===== src/rtl/bnn_pe_pkg.sv =====
// Shared types and defaults for the binary-network PE feeder.
// Holds the feeder state encoding plus width helpers used by the feeder and its tail-mask generator.
package bnn_pe_pkg;

  localparam int WORD_SIZE_DEF = 64;
  localparam int SUM_W_DEF     = 16;
  localparam int VEC_LEN_W     = 16;

  typedef enum logic [2:0] {
    S_IDLE    = 3'd0,
    S_CLEAR   = 3'd1,
    S_STREAM  = 3'd2,
    S_DRAIN   = 3'd3,
    S_CAPTURE = 3'd4,
    S_RESULT  = 3'd5
  } feeder_state_t;

  // Width of a bit index within one operand word (never below 1).
  function automatic int rem_width(input int word_size);
    return (word_size > 1) ? $clog2(word_size) : 1;
  endfunction

  // ceil(len / word_size): number of operand words covering len bits.
  function automatic logic [VEC_LEN_W-1:0] words_for_len(input logic [VEC_LEN_W-1:0] len,
                                                         input int word_size);
    logic [VEC_LEN_W:0] padded;
    padded = {1'b0, len} + (VEC_LEN_W+1)'(word_size - 1);
    return VEC_LEN_W'(padded / (VEC_LEN_W+1)'(word_size));
  endfunction

endpackage


===== src/rtl/bnn_pe_feeder_if.sv =====
// Operand stream, PE drive and result handshake bundle of the PE feeder.
// The feeder uses the slave modport; the operand source / PE / result sink side uses master.
interface bnn_pe_feeder_if
  import bnn_pe_pkg::*;
#(
  parameter int WORD_SIZE = WORD_SIZE_DEF,
  parameter int SUM_W     = SUM_W_DEF
) ();

  // Operand stream
  logic                 op_valid;
  logic                 op_ready;
  logic [WORD_SIZE-1:0] op_weight;
  logic [WORD_SIZE-1:0] op_activation;

  // PE drive and PE status
  logic                 pe_ce;
  logic                 pe_accumulate;
  logic [WORD_SIZE-1:0] pe_weight;
  logic [WORD_SIZE-1:0] pe_activation;
  logic [WORD_SIZE-1:0] pe_mask;
  logic [SUM_W-1:0]     pe_accumulated_sum;
  logic                 pe_skipped;

  // Result handshake
  logic                 res_valid;
  logic                 res_ready;
  logic [SUM_W-1:0]     res_sum;
  logic signed [SUM_W:0] res_dot;

  modport slave (
    input  op_valid, op_weight, op_activation,
    output op_ready,
    output pe_ce, pe_accumulate, pe_weight, pe_activation, pe_mask,
    input  pe_accumulated_sum, pe_skipped,
    output res_valid, res_sum, res_dot,
    input  res_ready
  );

  modport master (
    output op_valid, op_weight, op_activation,
    input  op_ready,
    input  pe_ce, pe_accumulate, pe_weight, pe_activation, pe_mask,
    output pe_accumulated_sum, pe_skipped,
    input  res_valid, res_sum, res_dot,
    output res_ready
  );

endinterface


===== src/rtl/bnn_tail_mask.sv =====
// Combinational remainder-to-mask generator for the last operand word of a vector.
// rem = 0 means the last word is full, so the mask is all-ones.
module bnn_tail_mask
  import bnn_pe_pkg::*;
#(
  parameter int WORD_SIZE = WORD_SIZE_DEF,
  parameter int REM_W     = rem_width(WORD_SIZE)
) (
  input  logic [REM_W-1:0]     rem,
  output logic [WORD_SIZE-1:0] mask
);

  logic rem_zero;

  assign rem_zero = (rem == '0);

  genvar gi;
  generate
    for (gi = 0; gi < WORD_SIZE; gi++) begin : g_bit
      assign mask[gi] = rem_zero || (REM_W'(gi) < rem);
    end
  endgenerate

endmodule


===== src/rtl/bnn_pe_feeder.sv =====
// Sequences one binary dot product through an XNOR-popcount PE: clear, stream words, capture sum.
// Optional per-vector skip statistics are enabled by defining BNN_FEEDER_SKIP_STATS_EN.
module bnn_pe_feeder
  import bnn_pe_pkg::*;
#(
  parameter int WORD_SIZE = WORD_SIZE_DEF,
  parameter int SUM_W     = SUM_W_DEF
) (
  input  logic                 clk,
  input  logic                 reset_n,
  input  logic                 start,
  input  logic [VEC_LEN_W-1:0] vec_len,
  output logic                 busy,
  output logic [15:0]          skip_count,
  bnn_pe_feeder_if.slave       bus
);

  localparam int REM_W = rem_width(WORD_SIZE);

  feeder_state_t state_reg;
  feeder_state_t state_next;

  logic [VEC_LEN_W-1:0]  vec_len_reg;
  logic [VEC_LEN_W-1:0]  nwords_reg;
  logic [VEC_LEN_W-1:0]  word_cnt_reg;
  logic [REM_W-1:0]      rem_reg;

  logic                  pe_ce_reg;
  logic                  pe_accumulate_reg;
  logic [WORD_SIZE-1:0]  pe_weight_reg;
  logic [WORD_SIZE-1:0]  pe_activation_reg;
  logic [WORD_SIZE-1:0]  pe_mask_reg;
  logic [WORD_SIZE-1:0]  tail_mask;

  logic [SUM_W-1:0]      res_sum_reg;
  logic signed [SUM_W:0] res_dot_reg;
  logic [SUM_W:0]        dot_next;

  logic                  launch;
  logic                  handshake;
  logic                  last_word;
  logic                  stream_ready;
  logic                  result_valid;
  logic                  not_idle;

  assign launch    = (state_reg == S_IDLE) && start;
  assign handshake = bus.op_valid && stream_ready;
  assign last_word = (word_cnt_reg == nwords_reg - 1'b1);

  // dot = matches - mismatches = 2*popcount - length, taken straight from the PE sum
  assign dot_next  = {bus.pe_accumulated_sum, 1'b0} - (SUM_W+1)'(vec_len_reg);

  bnn_tail_mask #(
    .WORD_SIZE (WORD_SIZE),
    .REM_W     (REM_W)
  ) u_tail_mask (
    .rem  (rem_reg),
    .mask (tail_mask)
  );

  always_ff @(posedge clk or negedge reset_n) begin
    if (!reset_n) begin
      state_reg <= S_IDLE;
    end else begin
      state_reg <= state_next;
    end
  end

  always_comb begin
    state_next = state_reg;
    case (state_reg)
      S_IDLE:    if (start) state_next = S_CLEAR;
      S_CLEAR:   state_next = (nwords_reg == '0) ? S_DRAIN : S_STREAM;
      S_STREAM:  if (handshake && last_word) state_next = S_DRAIN;
      S_DRAIN:   state_next = S_CAPTURE;
      S_CAPTURE: state_next = S_RESULT;
      S_RESULT:  if (bus.res_ready) state_next = S_IDLE;
      default:   state_next = S_IDLE;
    endcase
  end

  always_comb begin
    stream_ready = 1'b0;
    result_valid = 1'b0;
    not_idle     = 1'b1;
    case (state_reg)
      S_IDLE:   not_idle     = 1'b0;
      S_STREAM: stream_ready = 1'b1;
      S_RESULT: result_valid = 1'b1;
      default:  ;
    endcase
  end

  // PE drive is registered: what the feeder decides this cycle the PE sees next cycle.
  always_ff @(posedge clk or negedge reset_n) begin
    if (!reset_n) begin
      vec_len_reg       <= '0;
      nwords_reg        <= '0;
      word_cnt_reg      <= '0;
      rem_reg           <= '0;
      pe_ce_reg         <= 1'b0;
      pe_accumulate_reg <= 1'b0;
      pe_weight_reg     <= '0;
      pe_activation_reg <= '0;
      pe_mask_reg       <= '0;
      res_sum_reg       <= '0;
      res_dot_reg       <= '0;
    end else begin
      pe_ce_reg <= 1'b0;
      case (state_reg)
        S_IDLE: begin
          if (start) begin
            vec_len_reg       <= vec_len;
            nwords_reg        <= words_for_len(vec_len, WORD_SIZE);
            rem_reg           <= REM_W'(vec_len % WORD_SIZE);
            word_cnt_reg      <= '0;
            // non-zero clear operands so the PE cannot treat the clear as skippable
            pe_ce_reg         <= 1'b1;
            pe_accumulate_reg <= 1'b0;
            pe_weight_reg     <= '1;
            pe_activation_reg <= '1;
            pe_mask_reg       <= '1;
          end
        end
        S_STREAM: begin
          if (handshake) begin
            pe_ce_reg         <= 1'b1;
            pe_accumulate_reg <= 1'b1;
            pe_weight_reg     <= bus.op_weight;
            pe_activation_reg <= bus.op_activation;
            pe_mask_reg       <= last_word ? tail_mask : '1;
            word_cnt_reg      <= word_cnt_reg + 1'b1;
          end
        end
        S_CAPTURE: begin
          res_sum_reg <= bus.pe_accumulated_sum;
          res_dot_reg <= $signed(dot_next);
        end
        default: ;
      endcase
    end
  end

`ifdef BNN_FEEDER_SKIP_STATS_EN
  logic [15:0] skip_cnt_reg;

  always_ff @(posedge clk or negedge reset_n) begin
    if (!reset_n) begin
      skip_cnt_reg <= '0;
    end else if (launch) begin
      skip_cnt_reg <= '0;
    end else if (pe_ce_reg && pe_accumulate_reg && bus.pe_skipped && (skip_cnt_reg != 16'hFFFF)) begin
      skip_cnt_reg <= skip_cnt_reg + 16'd1;
    end
  end

  assign skip_count = skip_cnt_reg;
`else
  logic unused_skip_inputs;

  assign unused_skip_inputs = bus.pe_skipped ^ launch;
  assign skip_count         = '0;
`endif

  assign busy              = not_idle;
  assign bus.op_ready      = stream_ready;
  assign bus.res_valid     = result_valid;
  assign bus.res_sum       = res_sum_reg;
  assign bus.res_dot       = res_dot_reg;
  assign bus.pe_ce         = pe_ce_reg;
  assign bus.pe_accumulate = pe_accumulate_reg;
  assign bus.pe_weight     = pe_weight_reg;
  assign bus.pe_activation = pe_activation_reg;
  assign bus.pe_mask       = pe_mask_reg;

endmodule


===== src/flat_wrapper.sv =====
// flat-port wrapper written by rule: the top's interface ports become plain ports
module bnn_pe_feeder_flat import bnn_pe_pkg::*;
#(
  parameter int WORD_SIZE = WORD_SIZE_DEF,
  parameter int SUM_W     = SUM_W_DEF
)
  (clk, reset_n, start, vec_len, busy, skip_count, bus_op_valid, bus_op_weight, bus_op_activation, bus_op_ready, bus_pe_ce, bus_pe_accumulate, bus_pe_weight, bus_pe_activation, bus_pe_mask, bus_pe_accumulated_sum, bus_pe_skipped, bus_res_valid, bus_res_sum, bus_res_dot, bus_res_ready);
  bnn_pe_feeder_if #(.WORD_SIZE(WORD_SIZE), .SUM_W(SUM_W)) bus_i ();
  input  logic clk;
  input  logic reset_n;
  input  logic start;
  input  logic [VEC_LEN_W-1:0] vec_len;
  output logic busy;
  output logic [15:0] skip_count;
  input wire logic [$bits(bus_i.op_valid)-1:0] bus_op_valid;
  input wire logic [$bits(bus_i.op_weight)-1:0] bus_op_weight;
  input wire logic [$bits(bus_i.op_activation)-1:0] bus_op_activation;
  output wire logic [$bits(bus_i.op_ready)-1:0] bus_op_ready;
  output wire logic [$bits(bus_i.pe_ce)-1:0] bus_pe_ce;
  output wire logic [$bits(bus_i.pe_accumulate)-1:0] bus_pe_accumulate;
  output wire logic [$bits(bus_i.pe_weight)-1:0] bus_pe_weight;
  output wire logic [$bits(bus_i.pe_activation)-1:0] bus_pe_activation;
  output wire logic [$bits(bus_i.pe_mask)-1:0] bus_pe_mask;
  input wire logic [$bits(bus_i.pe_accumulated_sum)-1:0] bus_pe_accumulated_sum;
  input wire logic [$bits(bus_i.pe_skipped)-1:0] bus_pe_skipped;
  output wire logic [$bits(bus_i.res_valid)-1:0] bus_res_valid;
  output wire logic [$bits(bus_i.res_sum)-1:0] bus_res_sum;
  output wire logic [$bits(bus_i.res_dot)-1:0] bus_res_dot;
  input wire logic [$bits(bus_i.res_ready)-1:0] bus_res_ready;
  assign bus_i.op_valid = bus_op_valid;
  assign bus_i.op_weight = bus_op_weight;
  assign bus_i.op_activation = bus_op_activation;
  assign bus_op_ready = bus_i.op_ready;
  assign bus_pe_ce = bus_i.pe_ce;
  assign bus_pe_accumulate = bus_i.pe_accumulate;
  assign bus_pe_weight = bus_i.pe_weight;
  assign bus_pe_activation = bus_i.pe_activation;
  assign bus_pe_mask = bus_i.pe_mask;
  assign bus_i.pe_accumulated_sum = bus_pe_accumulated_sum;
  assign bus_i.pe_skipped = bus_pe_skipped;
  assign bus_res_valid = bus_i.res_valid;
  assign bus_res_sum = bus_i.res_sum;
  assign bus_res_dot = bus_i.res_dot;
  assign bus_i.res_ready = bus_res_ready;
  bnn_pe_feeder #(.WORD_SIZE(WORD_SIZE), .SUM_W(SUM_W)) u_core (.clk(clk), .reset_n(reset_n), .start(start), .vec_len(vec_len), .busy(busy), .skip_count(skip_count), .bus(bus_i));
endmodule

===== config.mk =====
export PLATFORM = asap7
export DESIGN_NAME = bnn_pe_feeder_flat
export DESIGN_NICKNAME = d
export VERILOG_FILES = /design/src/rtl/bnn_pe_pkg.sv /design/src/rtl/bnn_pe_feeder_if.sv /design/src/rtl/bnn_tail_mask.sv /design/src/rtl/bnn_pe_feeder.sv /design/src/flat_wrapper.sv
export SDC_FILE = /design/constraint.sdc
export NUM_CORES = 1
export LEC_CHECK = 0
export ABC_AREA = 1
export BUFFER_PORTS_ARGS = -buffer_cell BUFx2_ASAP7_75t_R
export CORE_UTILIZATION = 55
export CORNER = TC
export CTS_BUF_LIST = BUFx8_ASAP7_75t_R BUFx16f_ASAP7_75t_R
export CTS_CLUSTER_SIZE = 14
export DETAILED_ROUTE_END_ITERATION = 8
export PLACE_DENSITY_LB_ADDON = 0.2
export SETUP_SLACK_MARGIN = 2.0
export SYNTH_ARGS = -nofsm -noshare
export SYNTH_HDL_FRONTEND = slang
export SYNTH_SLANG_ARGS = --single-unit

===== constraint.sdc =====
# times in ps, capacitances in fF
create_clock -name clk -period 729 [get_ports clk]
set_input_delay 72.9 -clock clk [delete_from_list [all_inputs] [get_ports clk]]
set_output_delay 72.9 -clock clk [all_outputs]
set_load 0.5 [all_outputs]

[Word-level counts from Yosys, hierarchy flattened]
Index checks and enable logic that the tools add are counted.
Operators by class
  add/subtract/negate cells: 4
  $mul: 0
  div/mod/pow operators: 0
  magnitude comparators: 63
  equality and inequality tests: 10
  shift operators: 0
  mux-type cells: 25
  bitwise logic cells: 0
  reduce and logical (&&, ||, !) cells: 72
Operator list (count)
  case mux 64 bit (2 select lines): 3
  two-way mux 64 bit: 5
  < comparator 6 bit (first input constant): 31
  < comparator 5 x 6 -> 1 bit (first input constant): 16
  logical OR 1 bit: 63
  < comparator 4 x 6 -> 1 bit (first input constant): 8
  two-way mux 16 bit: 2
  case mux 16 bit (2 select lines): 1
  < comparator 3 x 6 -> 1 bit (first input constant): 4
  case mux 3 bit (6 select lines): 1
  adder 16 x 6 -> 17 bit (second input constant): 1
  subtractor 17 x 16 -> 17 bit: 1
  adder 16 x 1 -> 16 bit (second input constant): 1
  equality test 16 bit: 1
  zero test 16 bit: 1
  < comparator 1 x 6 -> 1 bit (first input constant): 2
  < comparator 2 x 6 -> 1 bit (first input constant): 2
  subtractor 11 x 1 -> 12 bit (second input constant): 1
  two-way mux 3 bit: 3
  two-way mux 1 bit: 8
  equality test 3 x 2 -> 1 bit (second input constant): 2
  equality test 3 bit (second input constant): 2
  zero test 6 bit: 1
  AND reduction 3 bit: 2
  other kinds (8): 12
Storage, ports and cells
  flip-flop bits (word level): 279
  latch bits: 0
  RAM bits: 0
  memory bits (read-only): 0
  input port bits: 166
  output and inout port bits: 246
  word-level logic and storage cells: 186
  memories: 0

[Longest topological paths before layout]
Gate-level depths: netlist of run 1.
  word-level depth: 6
  depth in mapped cells: 15
  mapped depth without buffers: 14

[Modules after synthesis]
A second synthesis of run 1 with hierarchy kept.
Unflattened totals
  cells, all modules: 1513
  area, all modules: 216.148 um2
Modules (own cells, without submodules)
  bnn_pe_feeder: times used 1, cells each 1358, area each 199.250 um2, seq. area each 103.489 um2
  bnn_tail_mask: times used 1, cells each 155, area each 16.898 um2, seq. area each 0.000 um2

[Least setup slack after synthesis of run 1]
OpenSTA, ideal clock, no wires.
  path type: flip-flop to flip-flop
  from: register u_core.nwords_reg[4]
  to: register u_core.pe_mask_reg[51], in the netlist u_core.bus.pe_mask[51]
  library setup time: 26.9 ps
  data arrival time: 377.0 ps
  data required time: 702.1 ps
  slack: 325.1 ps
  stages on the path, launching flop included: 12
  path buffers: 1
  period minus slack after synthesis: 403.9 ps
  cell sequence: DFFASRHQNx1 -> NAND2x1 -> NOR2x1 -> NAND3x2 -> NOR2x2 -> XOR2x2 -> NOR2x1 -> NAND3x1 -> NOR3x1 -> BUFx3 -> AO21x2 -> OAI21x1
On the way
  cells in the longest elaborated chain, start to end: 5
Ends and longest elaborated chain
  from (decl): line bnn_pe_feeder.sv:24  | logic [VEC_LEN_W-1:0] nwords_reg;
  from (signal assigned): line bnn_pe_feeder.sv:114  | nwords_reg <= words_for_len(vec_len, WORD_SIZE);
  subtractor 11 x 1 -> 12 bit: line bnn_pe_feeder.sv:48  | assign last_word = (word_cnt_reg == nwords_reg - 1'b1);
  equality test 16 bit: line bnn_pe_feeder.sv:48
  two-way mux 64 bit: line bnn_pe_feeder.sv:131  | pe_mask_reg <= last_word ? tail_mask : '1;
  two-way mux 64 bit: line bnn_pe_feeder.sv:126  | if (handshake) begin
  case mux 64 bit (2 select lines): line bnn_pe_feeder.sv:110  | case (state_reg)
  to (signal assigned): line bnn_pe_feeder.sv:131
  to (decl): line bnn_pe_feeder.sv:32  | logic [WORD_SIZE-1:0] pe_mask_reg;
No other way between the ends. The select of a mux whose other input is x is not followed.
A chain may end at the register's enable or synchronous reset.

[Final worst setup path of run 1]
  from: register u_core.state_reg[1]
  to: register u_core.pe_weight_reg[62], in the netlist u_core.bus.pe_weight[62]
On the way
  cells in the longest elaborated chain, start to end: 5
  elaborated cells between the ends (all ways): 9
  classes of those cells: 3 x eq/ne; 2 x mux; 4 x reduce/logical
Ends and longest elaborated chain
  from (decl): line bnn_pe_feeder.sv:20  | feeder_state_t state_reg;
  from (signal assigned): line bnn_pe_feeder.sv:65  | state_reg <= state_next;
  equality test 3 x 2 -> 1 bit: line bnn_pe_feeder.sv:86, bnn_pe_feeder.sv:110
  two-way mux 1 bit: line bnn_pe_feeder.sv:86  | case (state_reg)
  logical AND 1 bit: line bnn_pe_feeder.sv:47  | assign handshake = bus.op_valid && stream_ready;
  inequality test 2 x 1 -> 1 bit (no source line)
  AND reduction 3 bit (no source line)
  to (signal assigned): line bnn_pe_feeder.sv:129  | pe_weight_reg <= bus.op_weight;
  to (decl): line bnn_pe_feeder.sv:30  | logic [WORD_SIZE-1:0] pe_weight_reg;
Several ways; a longest one is shown, not always the timed one.

==> impl_results.md, run 1 <==
* Most frequent cells in the layout: 393 x BUFx2, 308 x INVx1, 273 x DFFASRHQNx1, 273 x TIEHIx1, 120 x AO21x1
* Simple-Gate Fraction of Synth Area at 0.152
* Fraction of layout cells with a size suffix above 1 at 0.338
* Final Worst Setup Slack at 166 ps
* FP Rows at 71
* DP Wirelength at 3.72 mm
* Relative slew slack at 0.0629
* Routed len/inst at 2.22 um
* Post-CTS sizing at 0
* CTS Buffer Depth at 3
* First-pass GRT wire length at 7.50 mm
* Antenna cells at 0
* Starting Density at 0.559
* Syn Area/Cell at 0.147 um^2
* CTS sink cnt at 273
* Slew Viols, Final at 0
* RSZ-0062 raised after global routing: no
* Area growth, synth to finish at 23.2%
* Worst Skew at 5.74 ps
* TritonCTS clock tree: done
* Area of the mapped netlist at 208 um^2
* Fillers at 1982
* Critical path's slowest cell: AND2x2
* Vias in the first global route at 13800
* Final GP Congestion at 0.571
* Syn Inst Count at 1409
* Peak Freq at 1780 MHz
* Clock transition at path regs at 15 ps
* Pwr/cell area at 8910 nW/um^2
* Die height at 21.4 um
* Fin crit period at 563 ps
* Setup TNS at 0 ps
* Worst path most repeated cell: NOR2x1
* H-tree depth at 2
* Die area at 459 um^2
* Peak VDD IR at 0.00292 V
* Commonest non-fill, non-tap cell in the layout: BUFx2
* GRT Residual Overflow at 0
* Crit-path max FO at 72
* Distinct cell type count after synthesis at 41
* Arrival time worst endpoint at 625 ps
* Setup CP Type: reg -> reg
* Postcts setup bufs at 0
* Hold Path Class: in -> async
* I/O Pins at 412
* Iter 0 DRT Violations at 383
* Largest net degree at the start of global routing at 120
* XOR/XNOR Fraction of Synth Area at 0.0287
* Root buf cell: BUFx8
* Total CTS buffers at 35
* Measured slew at the worst slew-check pin at 300 ps
* Post-Route WL at 4.92 mm
* CP Cell Sequence: NAND2x1, NOR2x1, AND2x2, NOR2x1, INVx4, BUFx3, OA22x2
* Synth Warn # at 1
* Drt pass-1 iters at 3
* Avg Vias per Cell at 6.74
* Die width at 21.4 um
* Ys async rst share at 1.00
* Final period utilization at 0.772
* Hold Fails Final Rpt at 0
* Gr usage total at 0.127
* DRT antenna net count at 0
* Place WS at 189 ps
* Lkg Pwr at 175 nW
* CP Launch Type: register
* IO Port Bufs at 394
* #FFs+latches synth at 273
* Core box area at 372 um^2
* Vias after detailed routing at 14900
* Top_reg_cell synth: DFFASRHQNx1
* Drc violations at 0
* Crit-path max cell delay at 88 ps
* Hold Buf Count CTS at 0
* Adder-cell share of the synthesized area at 0.00260
* Skew-Pair Late Insertion Delay at 81 ps
* Critical path endpoint category: register
* Max-cap violations at 0
* Post-synthesis sequential area ratio at 0.498
* Util after Layout at 0.688
* Compound-Gate Fraction of Synth Area at 0.223
* Final setup violation count at 0
* Main combinational cell family by area after synthesis: compound AO/OA/AOI/OAI gates
* Nets at 2218
* Critical Path RT at 791 ps
* Status: completed
## cells in the mapped netlist (all sizes together), types with 7 or more instances
cell type	count	area (um^2)
OAI21	81	9.45
AND3	22	1.92
OA22	109	15.9
DFFASRHQN	273	103
AOI21	29	3.38
BUF	86	6.65
NAND3	17	3.38
XNOR2	9	1.44
OR3	11	0.962
AND2	45	3.94
OAI22	7	1.02
AO21	121	10.6
NOR2	97	8.78
XOR2	28	4.52
NOR3	21	3.50
NAND2	83	7.79
AOI22	7	1.02
OA21	29	2.96
AO32	10	1.17
INV	301	13.2
## worst max-delay path: cells and delay by family (launching register included)
family                 cells  cell delay [ps]
DFF                        1               78
buffers and inverters      2              143
AOI/OAI and AO/OA          1               37
and+or+nand+nor            4              232
## layout make-up
class                           count  area, um^2  share of cell area
Tap cell                          142        4.14              0.0162
Timing Repair Buffer              403        29.8               0.116
Sequential cell                   273         103               0.404
Multi-Input combinational cell    747        84.3               0.329
Inverter                          301        13.3              0.0519
Clock buffer                       43        7.52              0.0294
Clock inverter                     14       0.700             0.00274
Tie cell                          289        12.6              0.0494
## logic make-up after synthesis
logic type / after synthesis
adders and majority gates: 3
AOI/OAI and AO/OA: 398
buffers and inverters: 387
DFF: 273
xor gates and xnor gates: 37
other: 2
and+or+nand+nor: 309
## where the power goes
| part | switching [mW] | internal [mW] |
|---|---|---|
| Sequential | 0.114 | 0.710 |
| Combinational | 0.578 | 0.517 |
| Clock | 0.158 | 0.203 |
## per-stage QoR
step                std cells  hold WS (ps)  power, mW  instance area (um^2)
global route             2212          9.89       2.36                   256
finish                   2212          13.0       2.28                   256
detailed placement       2155          55.5       1.93                   248
global placement         2155          56.0       1.91                   248
floorplan                1696          51.7       1.64                   220
CTS                      2212          11.6       2.28                   256
## worst paths after layout
check,endpoint,cells after the start,start,slack [ps]
worst max register to register,u_core.bus.pe_weight[62],7,u_core.state_reg[1],166
min in group clk,u_core.bus.res_sum[15],2,bus_pe_accumulated_sum[15],14
max in group asynchronous,u_core.bus.pe_weight[33],2,reset_n,537
worst max-delay path,u_core.bus.pe_weight[62],7,u_core.state_reg[1],166
worst min-delay path,u_core.bus.pe_weight[43],1,reset_n,13
worst min register to register,u_core.bus.pe_mask[0],1,u_core.bus.pe_mask[0],56
## layer usage
layer | vias to the layer above | global-route usage | routed length (um)
M2 | 7973 | 0.283 | 1560
M6 | 0 | 0 | 0
M3 | 1200 | 0.257 | 2370
M5 | 2 | 0.0316 | 205
M4 | 270 | 0.0557 | 778
M7 | - | 0 | 0
M1 | 5470 | - | -
Power figures use the tool's default switching activity.
==> inputs of run 2 (changes only) <==
- clock period: 729 -> 520 ps (I/O delays scaled with it)
==> run 2 against run 1 <==
Against the previous run: the flow now finishes with violations (max-slew violations); core utilization up 3.1 points; clock power increased by 50%; critical path depth is 4 higher; via count grew 6.3%; largest cell class unchanged.
==> impl_results.md, run 2 (same netlist as run 1, synthesis figures left out) <==
* Worst Hold Depth at 3
* Die area at 459 um^2 (unchanged)
* Final period utilization at 0.957 (+0.185)
* Critical path endpoint category: register
* Gr usage total at 0.133 (+0.00613)
* Critical path buffers and inverters at 0 (-2)
* Clock transition at path regs at 16 ps (about the same)
* Post-Route WL at 5.18 mm (+5.4%)
* R2R cell count at 11 (+4)
* M3 WL at 2.53 mm (+6.4%)
* Measured slew at the worst slew-check pin at 361 ps (+61.2 ps)
* Routed len/inst at 2.20 um (-0.97%)
* Core box area at 372 um^2 (unchanged)
* I/O Pins at 412 (unchanged)
* TritonCTS clock tree: done
* RSZ-0062 raised after global routing: no
* Peak Freq at 2010 MHz (+13%)
* Vias after detailed routing at 15900 (+6.3%)
* Area growth, synth to finish at 28.8%
* Critical path's slowest cell: DFFASRHQNx1
* Internal reg-to-reg setup slack at 22 ps (-144 ps)
* Wire length on M4 at 761 um (-2.2%)
* H-tree depth at 2 (unchanged)
* Status: finished with violations
* DRT antenna net count at 0 (unchanged)
* CP Launch Type: register
* Failing checks: max-slew violations
* Iter 0 DRT Violations at 409 (+6.8%)
* DRT M2 WL at 1.66 mm (+6.7%)
* FP Rows at 71 (unchanged)
* Peak VDD IR at 0.00421 V (+44%)
* Die height at 21.4 um (unchanged)
* Lkg Pwr at 187 nW (+7.1%)
* GRT Residual Overflow at 0 (unchanged)
* CTS Buffer Depth at 3 (unchanged)
* First-pass GRT wire length at 7.89 mm (+5.3%)
* Arrival time worst endpoint at 551 ps (-74 ps)
* Max-cap violations at 0 (unchanged)
* Largest net degree at the start of global routing at 119 (-0.83%)
* CTS sink cnt at 273 (unchanged)
* Drt pass-1 iters at 4 (+1)
* Worst Hold Endpoint: u_core.rem_reg[4]
* Slew Viols, Final at 45 (+45)
* Total CTS buffers at 34 (-2.9%)
* Final setup violation count at 0 (unchanged)
* Pwr/cell area at 12200 nW/um^2 (+37%)
* Hold Path Class: in -> reg
* Final GP Congestion at 0.581 (+1.8%)
* Relative slew slack at -0.128 (-0.191)
* Commonest non-fill, non-tap cell in the layout: BUFx2
* Skew-Pair Late Insertion Delay at 80 ps (about the same)
* Crit-path max FO at 12 (-83%)
* Setup TNS at 0 ps (unchanged)
* IO Port Bufs at 394 (unchanged)
* Root buf cell: BUFx8
* DP Wirelength at 3.72 mm (+0.15%)
* Fraction of layout cells with a size suffix above 1 at 0.383 (+0.0451)
* CP Cell Sequence: NAND2x2, NOR2x2, NAND3x2, NOR2x2, AOI21x1, NOR2x1, NAND3x2, NOR3x2, NAND2x2, NOR2x1, AOI22x1
* Cell family contributing the most delay on the critical path: simple AND/OR/NAND/NOR gates
* Worst R2R End: u_core.bus.pe_mask[62]
* Critical Path RT at 573 ps (-218 ps)
* Most frequent cells in the layout: 527 x BUFx2, 303 x INVx1, 273 x DFFASRHQNx1, 273 x TIEHIx1, 120 x AO21x1
* Starting Density at 0.559 (unchanged)
* Crit-path max cell delay at 88 ps (about the same)
* Antenna cells at 0 (unchanged)
* Worst r2r src: u_core.nwords_reg[0]
* Nets at 2359 (+6.4%)
* Postcts setup bufs at 0 (unchanged)
* Vias in the first global route at 14600 (+5.5%)
* Drc violations at 0 (unchanged)
* Fin crit period at 498 ps (-65.4 ps)
* Hold Fails Final Rpt at 0 (unchanged)
* Final Power at 3.27 mW (+43%)
* Setup CP Type: reg -> reg
* Worst Skew at 4.35 ps (-1.38 ps)
* Post-CTS sizing at 0 (unchanged)
* Avg Vias per Cell at 6.73 (-0.16%)
* Hold_sp: vec_len[4]
* Worst hold slack at 9.51 ps (-3.48 ps)
* Die width at 21.4 um (unchanged)
-- run 2: changes by cell type in the layout (fill, tap and decap cells not counted) --
cell | before | now
INVx6 | 1 | 0
BUFx2 | 393 | 527
BUFx3 | 6 | 9
BUFx8 | 44 | 50
BUFx10 | 0 | 1
INVx3 | 1 | 2
BUFx6f | 3 | 7
INVx1 | 308 | 303
-- run 2: report_power, final --
part           switching, mW  total (mW)  internal [mW]
sequential             0.152        1.15          0.996
combinational          0.835        1.58          0.746
clock                  0.220       0.540          0.321
total                   1.21        3.27           2.06
-- run 2: how the worst max path moves through the flow --
stage	start	end	slack [ps]	cells past startpoint
2_1_floorplan	u_core.nwords_reg[4]	u_core.bus.pe_mask[51]	116	11
3_3_place_gp	u_core.nwords_reg[0]	u_core.bus.pe_mask[62]	46	11
3_5_place_dp	u_core.nwords_reg[0]	u_core.bus.pe_mask[62]	36	11
4_1_cts	u_core.nwords_reg[0]	u_core.bus.pe_mask[60]	32	11
5_1_grt	u_core.nwords_reg[0]	u_core.bus.pe_mask[62]	6	11
6_report	u_core.nwords_reg[0]	u_core.bus.pe_mask[62]	22	11
-- run 2: final cells by class --
type,count,area [um^2]
multi-input cells,747,84.3
fillers,1793,104
inverters,301,13.3
repair buffers,545,40.6
clock buffers,49,8.57
flip-flops and latches,273,103
well taps,142,4.14
clock inverters,9,0.437
tie cells,289,12.6
-- run 2: metrics by stage --
| step | util | cells | setup slack (ps) | instance area, um^2 |
|---|---|---|---|---|
| final | 0.720 | 2355 | 22.5 | 267 |
| after global routing | 0.720 | 2355 | 5.66 | 267 |
| after floorplan | - | 1696 | 116 | 220 |
| after global placement | 0.669 | 2163 | 45.5 | 249 |
| after detailed placement | 0.669 | 2163 | 36.0 | 249 |
| after CTS | 0.719 | 2354 | 31.9 | 267 |
-- run 2: timing repair --
| action | in CTS | in global routing |
|---|---|---|
| setup endpoints to repair | 0 | 0 |
| hold buffers | 133 | 1 |
| endpoints found under the hold margin | 166 | 1 |
-- run 2: per-layer routing --
metal / global-route usage / part of all wire / vias up
M1: - / - / 5754
M2: 0.300 / 0.32 / 8506
M3: 0.273 / 0.49 / 1332
M4: 0.0450 / 0.15 / 260
M5: 0.0381 / 0.045 / 2
M6: 0 / 0 / 0
M7: 0 / 0 / -
-- run 2: worst register-to-register path, stage delays in order (launching register included) --
cell,delay (ps)
DFFASRHQNx1,88
NAND2x2,46
NOR2x2,46
NAND3x2,40
NOR2x2,19
AOI21x1,16
NOR2x1,21
NAND3x2,23
NOR3x2,36
NAND2x2,60
NOR2x1,46
AOI22x1,30
==> inputs of run 3 (changes only) <==
- CORE_MARGIN: not set -> 2.5
==> run 3 against run 2 <==
Against the previous run: the run still ends with max-slew violations unresolved; first-iteration DRC count decreased by 20%; register-to-register slack improved by 32 ps; clock power fell by 5.4%; hold slack lost 4.9 ps; power about the same; final cell count rose by 0.17%; setup slack better by 32 ps.
==> impl_results.md, run 3 (same netlist as run 1, synthesis figures left out) <==
* Nets at 2364 (+0.21%)
* Setup CP Type: reg -> reg
* Lkg Pwr at 187 nW (-0.31%)
* Relative slew slack at -0.0404 (+0.0880)
* CP Launch Type: register
* Final setup violation count at 0 (unchanged)
* Crit-path max FO at 12 (unchanged)
* Peak Freq at 2150 MHz (+6.8%)
* Starting Density at 0.559 (unchanged)
* Post-CTS sizing at 0 (unchanged)
* Antenna cells at 0 (unchanged)
* GR Util M3 at 0.237 (-0.0365)
* Postcts setup bufs at 0 (unchanged)
* CTS Buffer Depth at 3 (unchanged)
* H-tree depth at 2 (unchanged)
* Internal reg-to-reg setup slack at 54 ps (+32 ps)
* Pwr/cell area at 12200 nW/um^2 (+0.12%)
* Gr usage total at 0.118 (-0.0152)
* Critical Path Stages at 11 (unchanged)
* Measured slew at the worst slew-check pin at 333 ps (-28.2 ps)
* CP Cell Sequence: NAND2x2, NOR2x2, NAND3x2, NOR2x2, AOI21x1, NOR2x1, NAND3x2, NOR3x2, NAND2x2, NOR2x1, AOI22x1
* Hold Fails Final Rpt at 0 (unchanged)
* Slew Viols, Final at 22 (-51%)
* Drt pass-1 iters at 4 (unchanged)
* Hold Buf Count CTS at 133 (unchanged)
* Fillers at 1783 (-0.56%)
* Fraction of layout cells with a size suffix above 1 at 0.385 (+0.00202)
* FP Rows at 71 (unchanged)
* Avg Vias per Cell at 6.83 (+1.4%)
* Final period utilization at 0.896 (-0.0608)
* Crit path launch: u_core.nwords_reg[0]
* Clock transition at path regs at 15 ps (about the same)
* Drc violations at 0 (unchanged)
* CTS sink cnt at 273 (unchanged)
* Commonest non-fill, non-tap cell in the layout: BUFx2
* Setup crit end: u_core.bus.pe_mask[62]
* Worst R2R End: u_core.bus.pe_mask[62]
* RSZ-0062 raised after global routing: no
* Final GP Congestion at 0.581 (-0.12%)
* Non-Filler Instances at 2359 (+0.17%)
* Die height at 24.4 um (+14%)
* R2R cell count at 11 (unchanged)
* Max-cap violations at 0 (unchanged)
* Peak VDD IR at 0.00377 V (-11%)
* Total CTS buffers at 35 (+2.9%)
* Place WS at 58.5 ps (+22.5 ps)
* Iter 0 DRT Violations at 326 (-20%)
* I/O Pins at 412 (unchanged)
* Critical Path RT at 576 ps (+3 ps)
* TritonCTS clock tree: done
* Worst Skew at 5.57 ps (+1.21 ps)
* Failing checks: max-slew violations
* Cell family contributing the most delay on the critical path: simple AND/OR/NAND/NOR gates
* Crit-path max cell delay at 88 ps (about the same)
* First-pass GRT wire length at 8.82 mm (+12%)
* Root buf cell: BUFx8
* GRT Residual Overflow at 0 (unchanged)
* Status: finished with violations
* Critical path endpoint category: register
* Final Worst Setup Slack at 54.1 ps (+31.6 ps)
* Die area at 597 um^2 (+30%)
* Setup TNS at 0 ps (unchanged)
* Worst hold slack at 4.59 ps (-4.91 ps)
* Core box area at 372 um^2 (unchanged)
* GR Util M2 at 0.243 (-0.0567)
* Fin crit period at 466 ps (-31.6 ps)
* Post-Route WL at 6.00 mm (+16%)
* DP Wirelength at 4.50 mm (+21%)
* Critical path's slowest cell: DFFASRHQNx1
* Vias in the first global route at 14500 (-0.36%)
* Die width at 24.4 um (+14%)
* Routed len/inst at 2.55 um (+16%)
* Arrival time worst endpoint at 522 ps (-28 ps)
* DRT antenna net count at 0 (unchanged)
* Worst r2r src: u_core.nwords_reg[0]
* Largest net degree at the start of global routing at 120 (+0.84%)
* Vias after detailed routing at 16100 (+1.6%)
* Gr busiest metal: M2
* Area growth, synth to finish at 28.6%
* Grt M4 use at 0.0721 (+0.0271)
* Most frequent cells in the layout: 527 x BUFx2, 301 x INVx1, 273 x DFFASRHQNx1, 273 x TIEHIx1, 120 x AO21x1
* Hold Path Class: in -> async
* # placed instances at 2167 (+0.18%)
* IO Port Bufs at 394 (unchanged)
* Skew-Pair Late Insertion Delay at 83 ps (+3 ps)
* Critical path buffers and inverters at 0 (unchanged)
==> run 3: layer usage <==
layer / share of wire / wire length, um
M2: 0.31 / 1870
M3: 0.47 / 2840
M4: 0.17 / 1040
M5: 0.044 / 266
M6: 0.00017 / 1
M7: 0 / 0
==> run 3: layout make-up <==
| type | count | area, um^2 | share of cell area |
|---|---|---|---|
| timing repair buffer | 549 | 40.9 | 0.153 |
| clock inverter | 15 | 0.831 | 0.00311 |
| tap | 142 | 4.14 | 0.0155 |
| clock buffer | 43 | 7.52 | 0.0282 |
| inverter | 301 | 13.3 | 0.0497 |
| multi-input combinational | 747 | 84.3 | 0.316 |
| sequential | 273 | 103 | 0.387 |
| tie | 289 | 12.6 | 0.0473 |
==> run 3: how the worst min path moves through the flow <==
stage                                from                        to  depth (start not counted)
global placement    u_core.bus.pe_mask[0]     u_core.bus.pe_mask[0]                          1
CTS                               reset_n  u_core.bus.pe_weight[55]                          2
floorplan                         reset_n  u_core.bus.pe_accumulate                          0
detailed placement  u_core.bus.pe_mask[0]     u_core.bus.pe_mask[0]                          1
finish                            reset_n  u_core.bus.pe_weight[55]                          3
global route                   vec_len[3]         u_core.rem_reg[3]                          3
==> run 3: tightest hold or removal path, delay by kind of cell <==
kind	cells	cell delay, ps
buf+inv	3	70
==> run 3: through the flow <==
stage	area, um^2	total power [mW]	utilization
floorplan	220	2.30	-
global placement	249	2.72	0.670
detailed placement	249	2.74	0.670
CTS	267	3.27	0.719
global route	267	3.39	0.719
finish	267	3.27	0.719
==> run 3: where the power goes <==
group | leakage (nW) | internal [mW] | switching, mW
clock network | 11.0 | 0.286 | 0.226
registers | 50.6 | 0.996 | 0.154
logic | 125 | 0.746 | 0.862
total | 187 | 2.03 | 1.24
